### src/rtl/reg_read_port.sv
// Read port for the register bank: it captures one register by address and drives it on DOUT for HOLD cycles.
// It also has an auto-scan mode for the display. Define READ_PARITY_EN to add a registered even-parity output, DPar.
module reg_read_port #(
    parameter int WIDTH = 4,
    parameter int NREGS = 4,
    parameter int AW    = 2,
    parameter int HOLD  = 3
) (
    input  logic                   clock,
    input  logic                   resetn,
    input  logic [NREGS*WIDTH-1:0] Q_all,
    input  logic [AW-1:0]          Addr,
    input  logic                   Rn,
    input  logic                   Scan,
    output logic [WIDTH-1:0]       DOUT,
    output logic                   DValid,
    output logic [AW-1:0]          DAddr,
`ifdef READ_PARITY_EN
    output logic                   DPar,
`endif
    output logic                   Busy
);

    // state   | meaning
    // IDLE    | waiting for Rn low (priority) or Scan high
    // CAPTURE | latch the selected register into DOUT/DAddr, load hold counter
    // DRIVE   | DOUT valid; counter runs down to zero, then back to IDLE
    typedef enum logic [1:0] {IDLE, CAPTURE, DRIVE} state_t;

    localparam int CW = (HOLD > 1) ? $clog2(HOLD) : 1;

    state_t           state, state_nxt;
    logic [CW-1:0]    hold_cnt;
    logic [AW-1:0]    lat_addr;
    logic [AW-1:0]    scan_idx;
    logic             from_scan;
    logic             start_rd;
    logic             start_scan;
    logic             drive_done;
    logic [WIDTH-1:0] q_arr [NREGS];
    logic [WIDTH-1:0] q_sel;

    generate
        for (genvar i = 0; i < NREGS; i++) begin : g_unpack
            assign q_arr[i] = Q_all[i*WIDTH +: WIDTH];
        end
    endgenerate

    assign q_sel  = q_arr[lat_addr];
    assign DValid = (state == DRIVE);
    assign Busy   = (state != IDLE);

    always_comb begin
        state_nxt  = state;
        start_rd   = 1'b0;
        start_scan = 1'b0;
        drive_done = 1'b0;
        unique case (state)
            IDLE: begin
                if (!Rn) begin
                    start_rd  = 1'b1;
                    state_nxt = CAPTURE;
                end else if (Scan) begin
                    start_scan = 1'b1;
                    state_nxt  = CAPTURE;
                end
            end
            CAPTURE: state_nxt = DRIVE;
            DRIVE: begin
                if (hold_cnt == '0) begin
                    drive_done = 1'b1;
                    state_nxt  = IDLE;
                end
            end
            default: state_nxt = IDLE;
        endcase
    end

    always_ff @(posedge clock or negedge resetn) begin
        if (!resetn) begin
            state <= IDLE;
        end else begin
            state <= state_nxt;
        end
    end

    always_ff @(posedge clock or negedge resetn) begin
        if (!resetn) begin
            lat_addr  <= '0;
            from_scan <= 1'b0;
            scan_idx  <= '0;
            hold_cnt  <= '0;
            DOUT      <= '0;
            DAddr     <= '0;
`ifdef READ_PARITY_EN
            DPar      <= 1'b0;
`endif
        end else begin
            if (start_rd) begin
                lat_addr  <= Addr;
                from_scan <= 1'b0;
            end else if (start_scan) begin
                lat_addr  <= scan_idx;
                from_scan <= 1'b1;
            end

            if (state == CAPTURE) begin
                DOUT     <= q_sel;
                DAddr    <= lat_addr;
                hold_cnt <= CW'(HOLD - 1);
`ifdef READ_PARITY_EN
                DPar     <= ^q_sel;
`endif
            end else if (state == DRIVE && !drive_done) begin
                hold_cnt <= hold_cnt - CW'(1);
            end

            // The scan index moves on only after a scan read, so single reads never disturb it.
            if (drive_done && from_scan) begin
                scan_idx <= scan_idx + AW'(1);
            end
        end
    end

endmodule

### config.mk
export PLATFORM = ihp-sg13g2
export DESIGN_NAME = reg_read_port
export DESIGN_NICKNAME = d
export VERILOG_FILES = /design/src/rtl/reg_read_port.sv
export SDC_FILE = /design/constraint.sdc
export NUM_CORES = 1
export LEC_CHECK = 0
export BUFFER_PORTS_ARGS = -buffer_cell sg13g2_buf_4
export CAP_MARGIN = 40
export CORE_AREA = 18 18 81 84
export DETAILED_ROUTE_END_ITERATION = 10
export DIE_AREA = 0 0 99 102
export HOLD_SLACK_MARGIN = 0.02
export SKIP_LAST_GASP = 1
export SYNTH_ARGS = -nofsm -noshare
export SYNTH_HDL_FRONTEND = slang
export SYNTH_SLANG_ARGS = --single-unit
### constraint.sdc
create_clock -name clock -period 0.8 [get_ports clock]
set_input_delay 0.16 -clock clock [delete_from_list [all_inputs] [get_ports clock]]
set_output_delay 0.16 -clock clock [all_outputs]
set_load 0.05 [all_outputs]
==> metrics.md, run 1 <==
| Metric | Value |
|---|---|
| Sequential fraction of the synthesis area | 54.4% |
| Layout Utilization | 47.1% |
| Synthesized cell area | 1350 µm² |
| DR WL Metal4 | 44 µm |
| Fin Hold WS | 0.131 ns |
| Largest net degree at the start of global routing | 9 |
| GRT Total Usage | 3.94% |
| Area of the core | 4010 µm² |
| Final Instance Area | 1890 µm² |
| Max-Cap Viols | 0 |
| Die area | 10100 µm² |
| Period minus WS final | 0.800 ns |
| Max VDD drop | 0.0103 V |
| Worst slew pin tran | 0.199 ns |
| Worst EP required | 0.64 ns |
| Vias | 584 |
| # H-tree levels | 2 |
| Leakage power | 148 nW |
| Antenna cell count | 0 |
| Syn Inst Count | 62 |
| CTS tree | done |
| # port buffers | 29 |
| Die height | 102 µm |
| Root buf cell | buf_2 |
| CTS buffer count | 5 |
| Max-fanout violation count | 0 |
| DIE WIDTH | 99 µm |
| Sequential fraction of design power | 49.2% |
| Initial DRC count | 35 |
| DRC Markers | 0 |
| Synthesized flop and latch total | 15 |
| Post-DR wirelength/cell | 25.9 µm |
| Outcome | complete, but fails checks |
| CP max FO | 6 |
| Distinct cells, synth | 21 |
| Vias per cell | 5.73 |
| Tot Pwr | 3.59 mW |
| Kind of critical path | reg2out |
| Fillers | 233 |
| Net Sw Power | 1.09 mW |
| Unrepaired setup endpoints after global routing | true |
| Maximum clock rate | 1.25 GHz |
| Net Sw Frac | 30.2% |
| Most common cell after layout, fill and taps aside | buf_4 |
| Metal3 WL | 1060 µm |
| Row cnt | 17 |
| Later-pin clock latency in the skew report | 0.18 ns |
| Worst setup SP type | flip-flop |
| Comb pwr share | 42.7% |
| CP Capture Type | output pin |
| Slew Limit Fails | 0 |
| Nets | 125 |
| CTS clk-pin slew, worst paths | 0.05 ns |
| Metal2 WL | 1540 µm |
| First-pass GRT wire length | 4100 µm |
| Worst Hold Class | in2reg |
| Syn Nets | 84 |
| Routed Antenna Nets | 0 |
| Total gr overflow | 0 |
| Hold Fails Final Rpt | 0 |
| Vias in the first global route | 595 |
| Pint | 2.51 mW |
| Placed instance area | 1790 µm² |
| Clock share of power | 8.1% |
| Most frequent cells in the layout | buf_4 (28), dfrbpq_1 (12), mux2_1 (6), buf_1 (6) |
| Pwr dens | 1900 nW/µm² |
| Finish-stage setup viols | 1 |
| Worst r2r path cells | 4 |
| Hold depth | 2 |
| GP Congestion | 0.501 |
| Avg Inst Size Synth | 21.8 µm² |
| Slew HR | 92.1% |
| Routed WL | 2650 µm |
| Tap cells | 0 |
| Area delta synth->final | 39.9% |
| Share of layout cells above drive strength 1 | 41.2% |
| Clock Path Buffers | 2 |
| I/O pin cnt | 30 |
| Initial Util | 33.7% |
| Failing checks | setup timing |
| Skew final | 0.00623 ns |
| DRT Pass-1 Iters | 4 |
| Final worst setup slack | -0.000228 ns |
| Worst slack, placed | -0.0198 ns |
| Clock sinks | 15 |
| Critical Path AT | 0.64 ns |
| Tcrit/Tclk final | 100% |
| Ys Warns | 1 |
| Initial antenna violation count | 0 |
| HPWL after detailed placement | 2140 µm |
per-layer routing:
metal   track usage [%]  vias to the layer above  share of wire [%]
Metal4                0                        0                1.7
Metal3             5.91                       16                 40
Metal5                0                        -                  0
Metal2             10.3                      251                 58
Metal1                -                      317                  -
power by group through the flow:
stage | clock (mW) | combinational (mW) | sequential, mW
floorplan | 0 | 0.841 | 1.92
global placement | 0 | 1.41 | 1.78
detailed placement | 0 | 1.42 | 1.79
CTS | 0.300 | 1.51 | 1.78
global route | 0.335 | 1.63 | 1.81
finish | 0.291 | 1.53 | 1.77
cell type report:
| cell class | instances | area (µm²) | share of cell area (%) |
|---|---|---|---|
| clock buffer | 5 | 45.4 | 2.40 |
| clock inverter | 1 | 5.44 | 0.288 |
| inverter | 4 | 23.6 | 1.25 |
| multi-input combinational | 40 | 553 | 29.3 |
| sequential | 15 | 740 | 39.2 |
| timing repair buffer | 37 | 521 | 27.6 |
timing repair:
item / in CTS / in global routing
setup buffers: 2 / 2
endpoints found under the setup margin: 6 / 5
pin swaps: 1 / 0
gates cloned: 0 / 0
hold buffers: 0 / 0
gates resized for setup: 5 / 0
cell families after synthesis:
family | count (synthesis) | synth area share, %
AND/OR/NAND/NOR | 16 | 10.9
flip-flops | 15 | 54.4
AO/OA/AOI/OAI | 12 | 8.59
multiplexers | 10 | 19.4
buffers and inverters | 7 | 4.57
XOR/XNOR | 2 | 2.15
worst paths after layout:
path	from	to	slack [ns]
setup / recovery	state[0]	Busy	-0.0002
hold / removal	Rn	state[0]	0.13
setup reg to reg	state[1]	scan_idx[1]	0.02
hold reg to reg	scan_idx[1]	scan_idx[1]	0.29
max in group asynchronous	resetn	DOUT[2]	0.44
min in group asynchronous	resetn	from_scan	0.19
sequential cells by signal, indices dropped and copies added, names as in the netlist:
signal     flops
DOUT           4
DAddr          2
from_scan      1
hold_cnt       2
scan_idx       2
lat_addr       2
state          2
synth_stat cells:
master    instances  area share (%)
nor2_1            2             1.1
nor2b_2           1            0.94
o21ai_1           3             2.0
nand3_1           2             1.3
mux4_1            4              11
mux2_1            6             8.1
and2_1            2             1.3
inv_1             4             1.6
nor2_2            1            0.81
dfrbpq_1         15              54
nand2b_1          3             2.0
nor2b_1           2             1.3
a22oi_1           4             3.2
nand2_1           1            0.54
nor3_1            1            0.67
buf_1             1            0.54
a21oi_1           5             3.4
nand4_1           1            0.81
xnor2_1           2             2.2
buf_8             1             1.7
buf_2             1            0.67
stage by stage:
stage / cells / setup TNS, ns
after floorplan: 62 / -0.105
after global placement: 92 / 0
after detailed placement: 92 / -0.0540
after CTS: 100 / -0.0194
after global routing: 102 / -0.142
final: 102 / -0.000228
critical path, cell delays in order, from the launching register on:
cell      delay (ns)
dfrbpq_2        0.22
nor2_2          0.08
inv_2           0.06
buf_8           0.10
Note: power is estimated with default switching activity, not from simulation.
==> run 2, diff against run 1 <==
--- a/config.mk
+++ b/config.mk
@@ -7,9 +7,8 @@
 export LEC_CHECK = 0
 export BUFFER_PORTS_ARGS = -buffer_cell sg13g2_buf_4
 export CAP_MARGIN = 40
-export CORE_AREA = 18 18 81 84
+export CORE_UTILIZATION = 30
 export DETAILED_ROUTE_END_ITERATION = 10
-export DIE_AREA = 0 0 99 102
 export HOLD_SLACK_MARGIN = 0.02
 export SKIP_LAST_GASP = 1
 export SYNTH_ARGS = -nofsm -noshare
==> run 2 against run 1 <==
Net effect:
- the run now ends clean
- combinational power rose by 3%
- register-to-register slack about the same
- via count is 5.1% lower
- critical path type unchanged
- critical endpoint is now DValid
- largest cell class unchanged
==> metrics.md, run 2 (synthesis results as in run 1) <==
| Metric | Value |
|---|---|
| Period minus WS final | 0.789 ns |
| Leakage power | 161 nW |
| Hold Fails Final Rpt | 0 |
| Later-pin clock latency in the skew report | 0.17 ns |
| Area of the core | 4290 µm² |
| CP max FO | 5 |
| Tcrit/Tclk final | 98.6% |
| Area delta synth->final | 40.9% |
| Die height | 102 µm |
| Total gr overflow | 0 |
| # H-tree levels | 2 |
| DRC Markers | 0 |
| Maximum clock rate | 1.27 GHz |
| Max VDD drop | 0.0131 V |
| Worst Hold Class | in2reg |
| Antenna cell count | 0 |
| Slowest cell on crit path | dfrbpq_2 |
| Nets | 126 |
| Outcome | completed |
| Clock Path Buffers | 2 |
| Metal3 WL | 1150 µm |
| Tap cells | 0 |
| # port buffers | 29 |
| Initial antenna violation count | 0 |
| Fin Hold WS | 0.141 ns |
| Worst r2r path cells | 4 |
| Quantity of hold-fixing buffers added after cts | 0 |
| CP Capture Type | output pin |
| CTS tree | done |
| Crit-path cells | nor2b_2 -> buf_8 |
| Critical Path AT | 0.63 ns |
| RR Startpoint | state[0] |
| Vias per cell | 5.38 |
| DR WL Metal4 | 13 µm |
| Reg-to-reg endpoint | DAddr[0] |
| Max-Cap Viols | 0 |
| Most frequent cells in the layout | buf_4 (27), dfrbpq_1 (12), buf_2 (8), mux2_1 (6) |
| CTS clk-pin slew, worst paths | 0.05 ns |
| Sum Neg Setup Slack | 0 ns |
| HPWL after detailed placement | 2130 µm |
| Unrepaired setup endpoints after global routing | true |
| Share of layout cells above drive strength 1 | 43.7% |
| Routed WL | 2640 µm |
| Post-DR wirelength/cell | 25.6 µm |
| First-pass GRT wire length | 4180 µm |
| Worst setup SP type | flip-flop |
| Vias in the first global route | 641 |
| GRT Total Usage | 3.85% |
| Largest register FFs | 4 |
| Slew HR | 93.4% |
| Kind of critical path | reg2out |
| Vias | 554 |
| WHS Endpoint | state[0] |
| Worst EP required | 0.64 ns |
| I/O pin cnt | 30 |
| Initial Util | 31.5% |
| Clock sinks | 15 |
| Largest net degree at the start of global routing | 9 |
| Slew Limit Fails | 0 |
| Row cnt | 17 |
| CP peak stage delay | 0.21 ns |
| Initial DRC count | 40 |
| Register with the most flip-flops | DOUT |
| DRT Pass-1 Iters | 4 |
| Most common cell after layout, fill and taps aside | buf_4 |
| Metal2 WL | 1470 µm |
| Finish-stage setup viols | 0 |
| Skew final | 0.00553 ns |
| Root buf cell | buf_2 |
| Min-delay src | Rn |
| DIE WIDTH | 102 µm |
| Routed Antenna Nets | 0 |
| Setup slack, reg-to-reg | 0.02 ns |
| GP Congestion | 0.528 |
| Worst slew pin tran | 0.165 ns |
| Hold depth | 2 |
| Pwr dens | 1900 nW/µm² |
| Die area | 10400 µm² |
| Max-fanout violation count | 0 |
| CTS buffer count | 5 |
==> run 2: worst max-delay path: cells and delay by family (launching register included) <==
family	cells	cell delay, ns
and+or+nand+nor	1	0.14
buffers and inverters	1	0.11
DFF	1	0.21
==> run 2: power breakdown <==
part           switching (mW)  internal (mW)  total (mW)
sequential              0.222           1.54        1.76
combinational           0.709          0.861        1.57
clock                   0.154          0.127       0.281
total                    1.09           2.52        3.61
==> run 2: area by class of cell <==
type                    instances  area [µm²]
clock buffers                   5        45.4
clock inverters                 1        5.44
repair buffers                 38         526
fillers                       270        2390
flip-flops and latches         15         740
multi-input cells              40         561
inverters                       4        23.6
==> run 2: worst max path at each step <==
stage / slack (ns) / to / cells past startpoint / startpoint
after floorplan: -0.07 / scan_idx[1] / 3 / state[1]
after global placement: -0.002 / DOUT[1] / 2 / lat_addr[0]
after detailed placement: -0.02 / DOUT[1] / 2 / lat_addr[0]
after CTS: -0.004 / Busy / 3 / state[1]
after global routing: -0.06 / DValid / 2 / state[1]
final: 0.01 / DValid / 2 / state[1]
==> run 2: per-stage QoR <==
stage	setup WS [ns]	area (µm²)	power [mW]	std cells	utilization, %
after floorplan	-0.0679	1350	2.76	62	-
after global placement	-0.00245	1780	3.19	92	41.5
after detailed placement	-0.0221	1780	3.22	92	41.5
after CTS	-0.00381	1880	3.59	103	43.9
after global routing	-0.0559	1900	3.81	103	44.4
final	0.0112	1900	3.61	103	44.4
==> run 2: repair_timing <==
| action | CTS | global route |
|---|---|---|
| setup buffers | 5 | 0 |
| endpoints found under the setup margin | 6 | 12 |
| gates cloned | 0 | 0 |
| pin swaps | 1 | 0 |
| resized for setup | 3 | 4 |
==> run 2: routing by layer <==
| layer | vias to the layer above | part of all wire, % | global-route usage, % |
|---|---|---|---|
| Metal5 | - | 0.19 | 0 |
| Metal3 | 6 | 43 | 6.20 |
| Metal2 | 228 | 56 | 9.66 |
| Metal4 | 2 | 0.49 | 0 |
| Metal1 | 318 | - | - |
==> run 3, diff against run 2 <==
--- a/config.mk
+++ b/config.mk
@@ -6,8 +6,9 @@
 export NUM_CORES = 1
 export LEC_CHECK = 0
 export BUFFER_PORTS_ARGS = -buffer_cell sg13g2_buf_4
-export CAP_MARGIN = 40
+export CAP_MARGIN = 15
 export CORE_UTILIZATION = 30
+export CTS_BUF_LIST = sg13g2_buf_8
 export DETAILED_ROUTE_END_ITERATION = 10
 export HOLD_SLACK_MARGIN = 0.02
 export SKIP_LAST_GASP = 1
==> run 3 against run 2 <==
Net effect:
- sequential share of layout area is 0.62 points lower
- register-to-register slack gained 0.03 ns
- via count decreased by 0.54%
- final cell count down 2.9%
- clock power is 140% higher
- core utilization increased by 0.72 points
- clock skew is 0.0040 ns lower
- total power grew 8.6%
==> metrics.md, run 3 (synthesis results as in run 1) <==
| Metric | Value |
|---|---|
| Kind of critical path | reg2out |
| Non-filler cells, final | 100 |
| Area delta synth->final | 43.1% |
| Critical Path AT | 0.62 ns |
| HPWL after detailed placement | 2130 µm |
| First-pass GRT wire length | 4050 µm |
| DRC Markers | 0 |
| Die area | 10400 µm² |
| Placed instance area | 1780 µm² |
| Worst setup SP type | flip-flop |
| Final Instance Area | 1930 µm² |
| Tap cells | 0 |
| Buf+Inv Stages, Crit Path | 2 |
| I/O pin cnt | 30 |
| Largest delay share family, worst path | flip-flops |
| Outcome | completed |
| Quantity of hold-fixing buffers added after cts | 0 |
| Max-Cap Viols | 0 |
| Worst Hold Class | in2reg |
| Clock sinks | 15 |
| Max-fanout violation count | 0 |
| Unrepaired setup endpoints after global routing | true |
| Final worst setup slack | 0.0177 ns |
| Root buf cell | buf_8 |
| Slowest cell on crit path | dfrbpq_2 |
| Share of layout cells above drive strength 1 | 42.0% |
| Routed Antenna Nets | 0 |
| Antenna cell count | 0 |
| Setup slack, reg-to-reg | 0.05 ns |
| Vias | 551 |
| CP peak stage delay | 0.22 ns |
| Metal3 WL | 1130 µm |
| Most frequent cells in the layout | buf_4 (28), dfrbpq_1 (12), buf_8 (7), mux2_1 (6), a21oi_1 (5) |
| CTS tree | done |
| GRT Total Usage | 3.77% |
| DIE WIDTH | 102 µm |
| Register with the most flip-flops | DOUT |
| Metal2 WL | 1470 µm |
| Clock Path Buffers | 2 |
| Period minus WS final | 0.782 ns |
| Worst slack, placed | -0.0221 ns |
| CP max FO | 7 |
| Tcrit/Tclk final | 97.8% |
| Max VDD drop | 0.0227 V |
| DR WL Metal4 | 0 µm |
| CTS clk-pin slew, worst paths | 0.02 ns |
| Slew Limit Fails | 0 |
| Pwr dens | 2030 nW/µm² |
| CP Capture Type | output pin |
| Nets | 123 |
| Total gr overflow | 0 |
| Maximum clock rate | 1.28 GHz |
| GP Congestion | 0.528 |
| Initial antenna violation count | 0 |
| Initial DRC count | 45 |
| Die height | 102 µm |
| Later-pin clock latency in the skew report | 0.14 ns |
| Area of the core | 4290 µm² |
| CTS buffer count | 5 |
| Placed Instances | 92 |
| Vias per cell | 5.51 |
| Routed WL | 2600 µm |
| Worst EP required | 0.64 ns |
| Worst slew pin tran | 0.221 ns |
| Largest net degree at the start of global routing | 9 |
| Finish-stage setup viols | 0 |
| Fillers | 266 |
| Row cnt | 17 |
| Vias in the first global route | 617 |
| Most common cell after layout, fill and taps aside | buf_4 |
| Leakage power | 161 nW |
| Initial Util | 31.5% |
| Hold Fails Final Rpt | 0 |
| DRT Pass-1 Iters | 4 |
| # port buffers | 29 |
| Largest register FFs | 4 |
| Post-DR wirelength/cell | 26.0 µm |
| # H-tree levels | 2 |
| Crit-path cells | nor2_2 -> inv_2 -> buf_4 |
| Slew HR | 91.2% |
| Skew final | 0.00157 ns |
==> run 3: cell types whose count changed in the layout (fill, tap and decap cells not counted), sizes merged <==
cell,before,now
buf,43,40
==> run 3: worst reg2reg max path, stage by stage (launching register included) <==
cell and delay [ns]:
dfrbpq_2 0.20, buf_1 0.12, nor2b_1 0.13, a21oi_1 0.07, o21ai_1 0.09
==> run 3: final timing paths <==
path | start | cells after the start | to
setup / recovery | state[0] | 3 | Busy
hold / removal | Rn | 2 | state[0]
setup reg to reg | state[1] | 4 | hold_cnt[0]
hold reg to reg | scan_idx[1] | 1 | scan_idx[1]
max in group asynchronous | resetn | 2 | DOUT[3]
min in group asynchronous | resetn | 1 | state[1]
==> run 3: layout make-up <==
class / instances / area, µm² / share of cell area (%)
Clock inverter: 1 / 5.44 / 0.282
Clock buffer: 5 / 118 / 6.10
Multi-Input combinational cell: 40 / 553 / 28.6
Timing Repair Buffer: 35 / 492 / 25.4
Sequential cell: 15 / 740 / 38.3
Inverter: 4 / 23.6 / 1.22
==> run 3: power by group <==
part	switching [mW]	internal, mW	total (mW)
combinational	0.671	0.803	1.47
sequential	0.238	1.54	1.78
clock	0.205	0.462	0.668
==> run 3: timing repair <==
| item | 4_1_cts | 5_1_grt |
|---|---|---|
| endpoints found under the setup margin | 6 | 2 |
| gates resized for setup | 3 | 1 |
| setup buffers | 0 | 2 |
| pin swaps | 0 | 1 |
==> run 3: routing by layer <==
metal	vias up	global-route usage [%]	part of all wire, %
Metal5	-	0	0
Metal4	0	0	0
Metal3	0	6.06	44
Metal2	238	9.47	56
Metal1	313	-	-
==> run 3: per-stage QoR <==
step | util (%) | hold slack (ns) | power, mW | TNS [ns]
5_1_grt | 45.1 | 0.182 | 4.11 | -0.0338
3_3_place_gp | 41.5 | 0.281 | 3.19 | -0.00552
6_report | 45.1 | 0.180 | 3.92 | 0
2_1_floorplan | - | 0.235 | 2.76 | -0.105
3_5_place_dp | 41.5 | 0.283 | 3.22 | -0.0705
4_1_cts | 44.7 | 0.176 | 3.93 | -0.0258
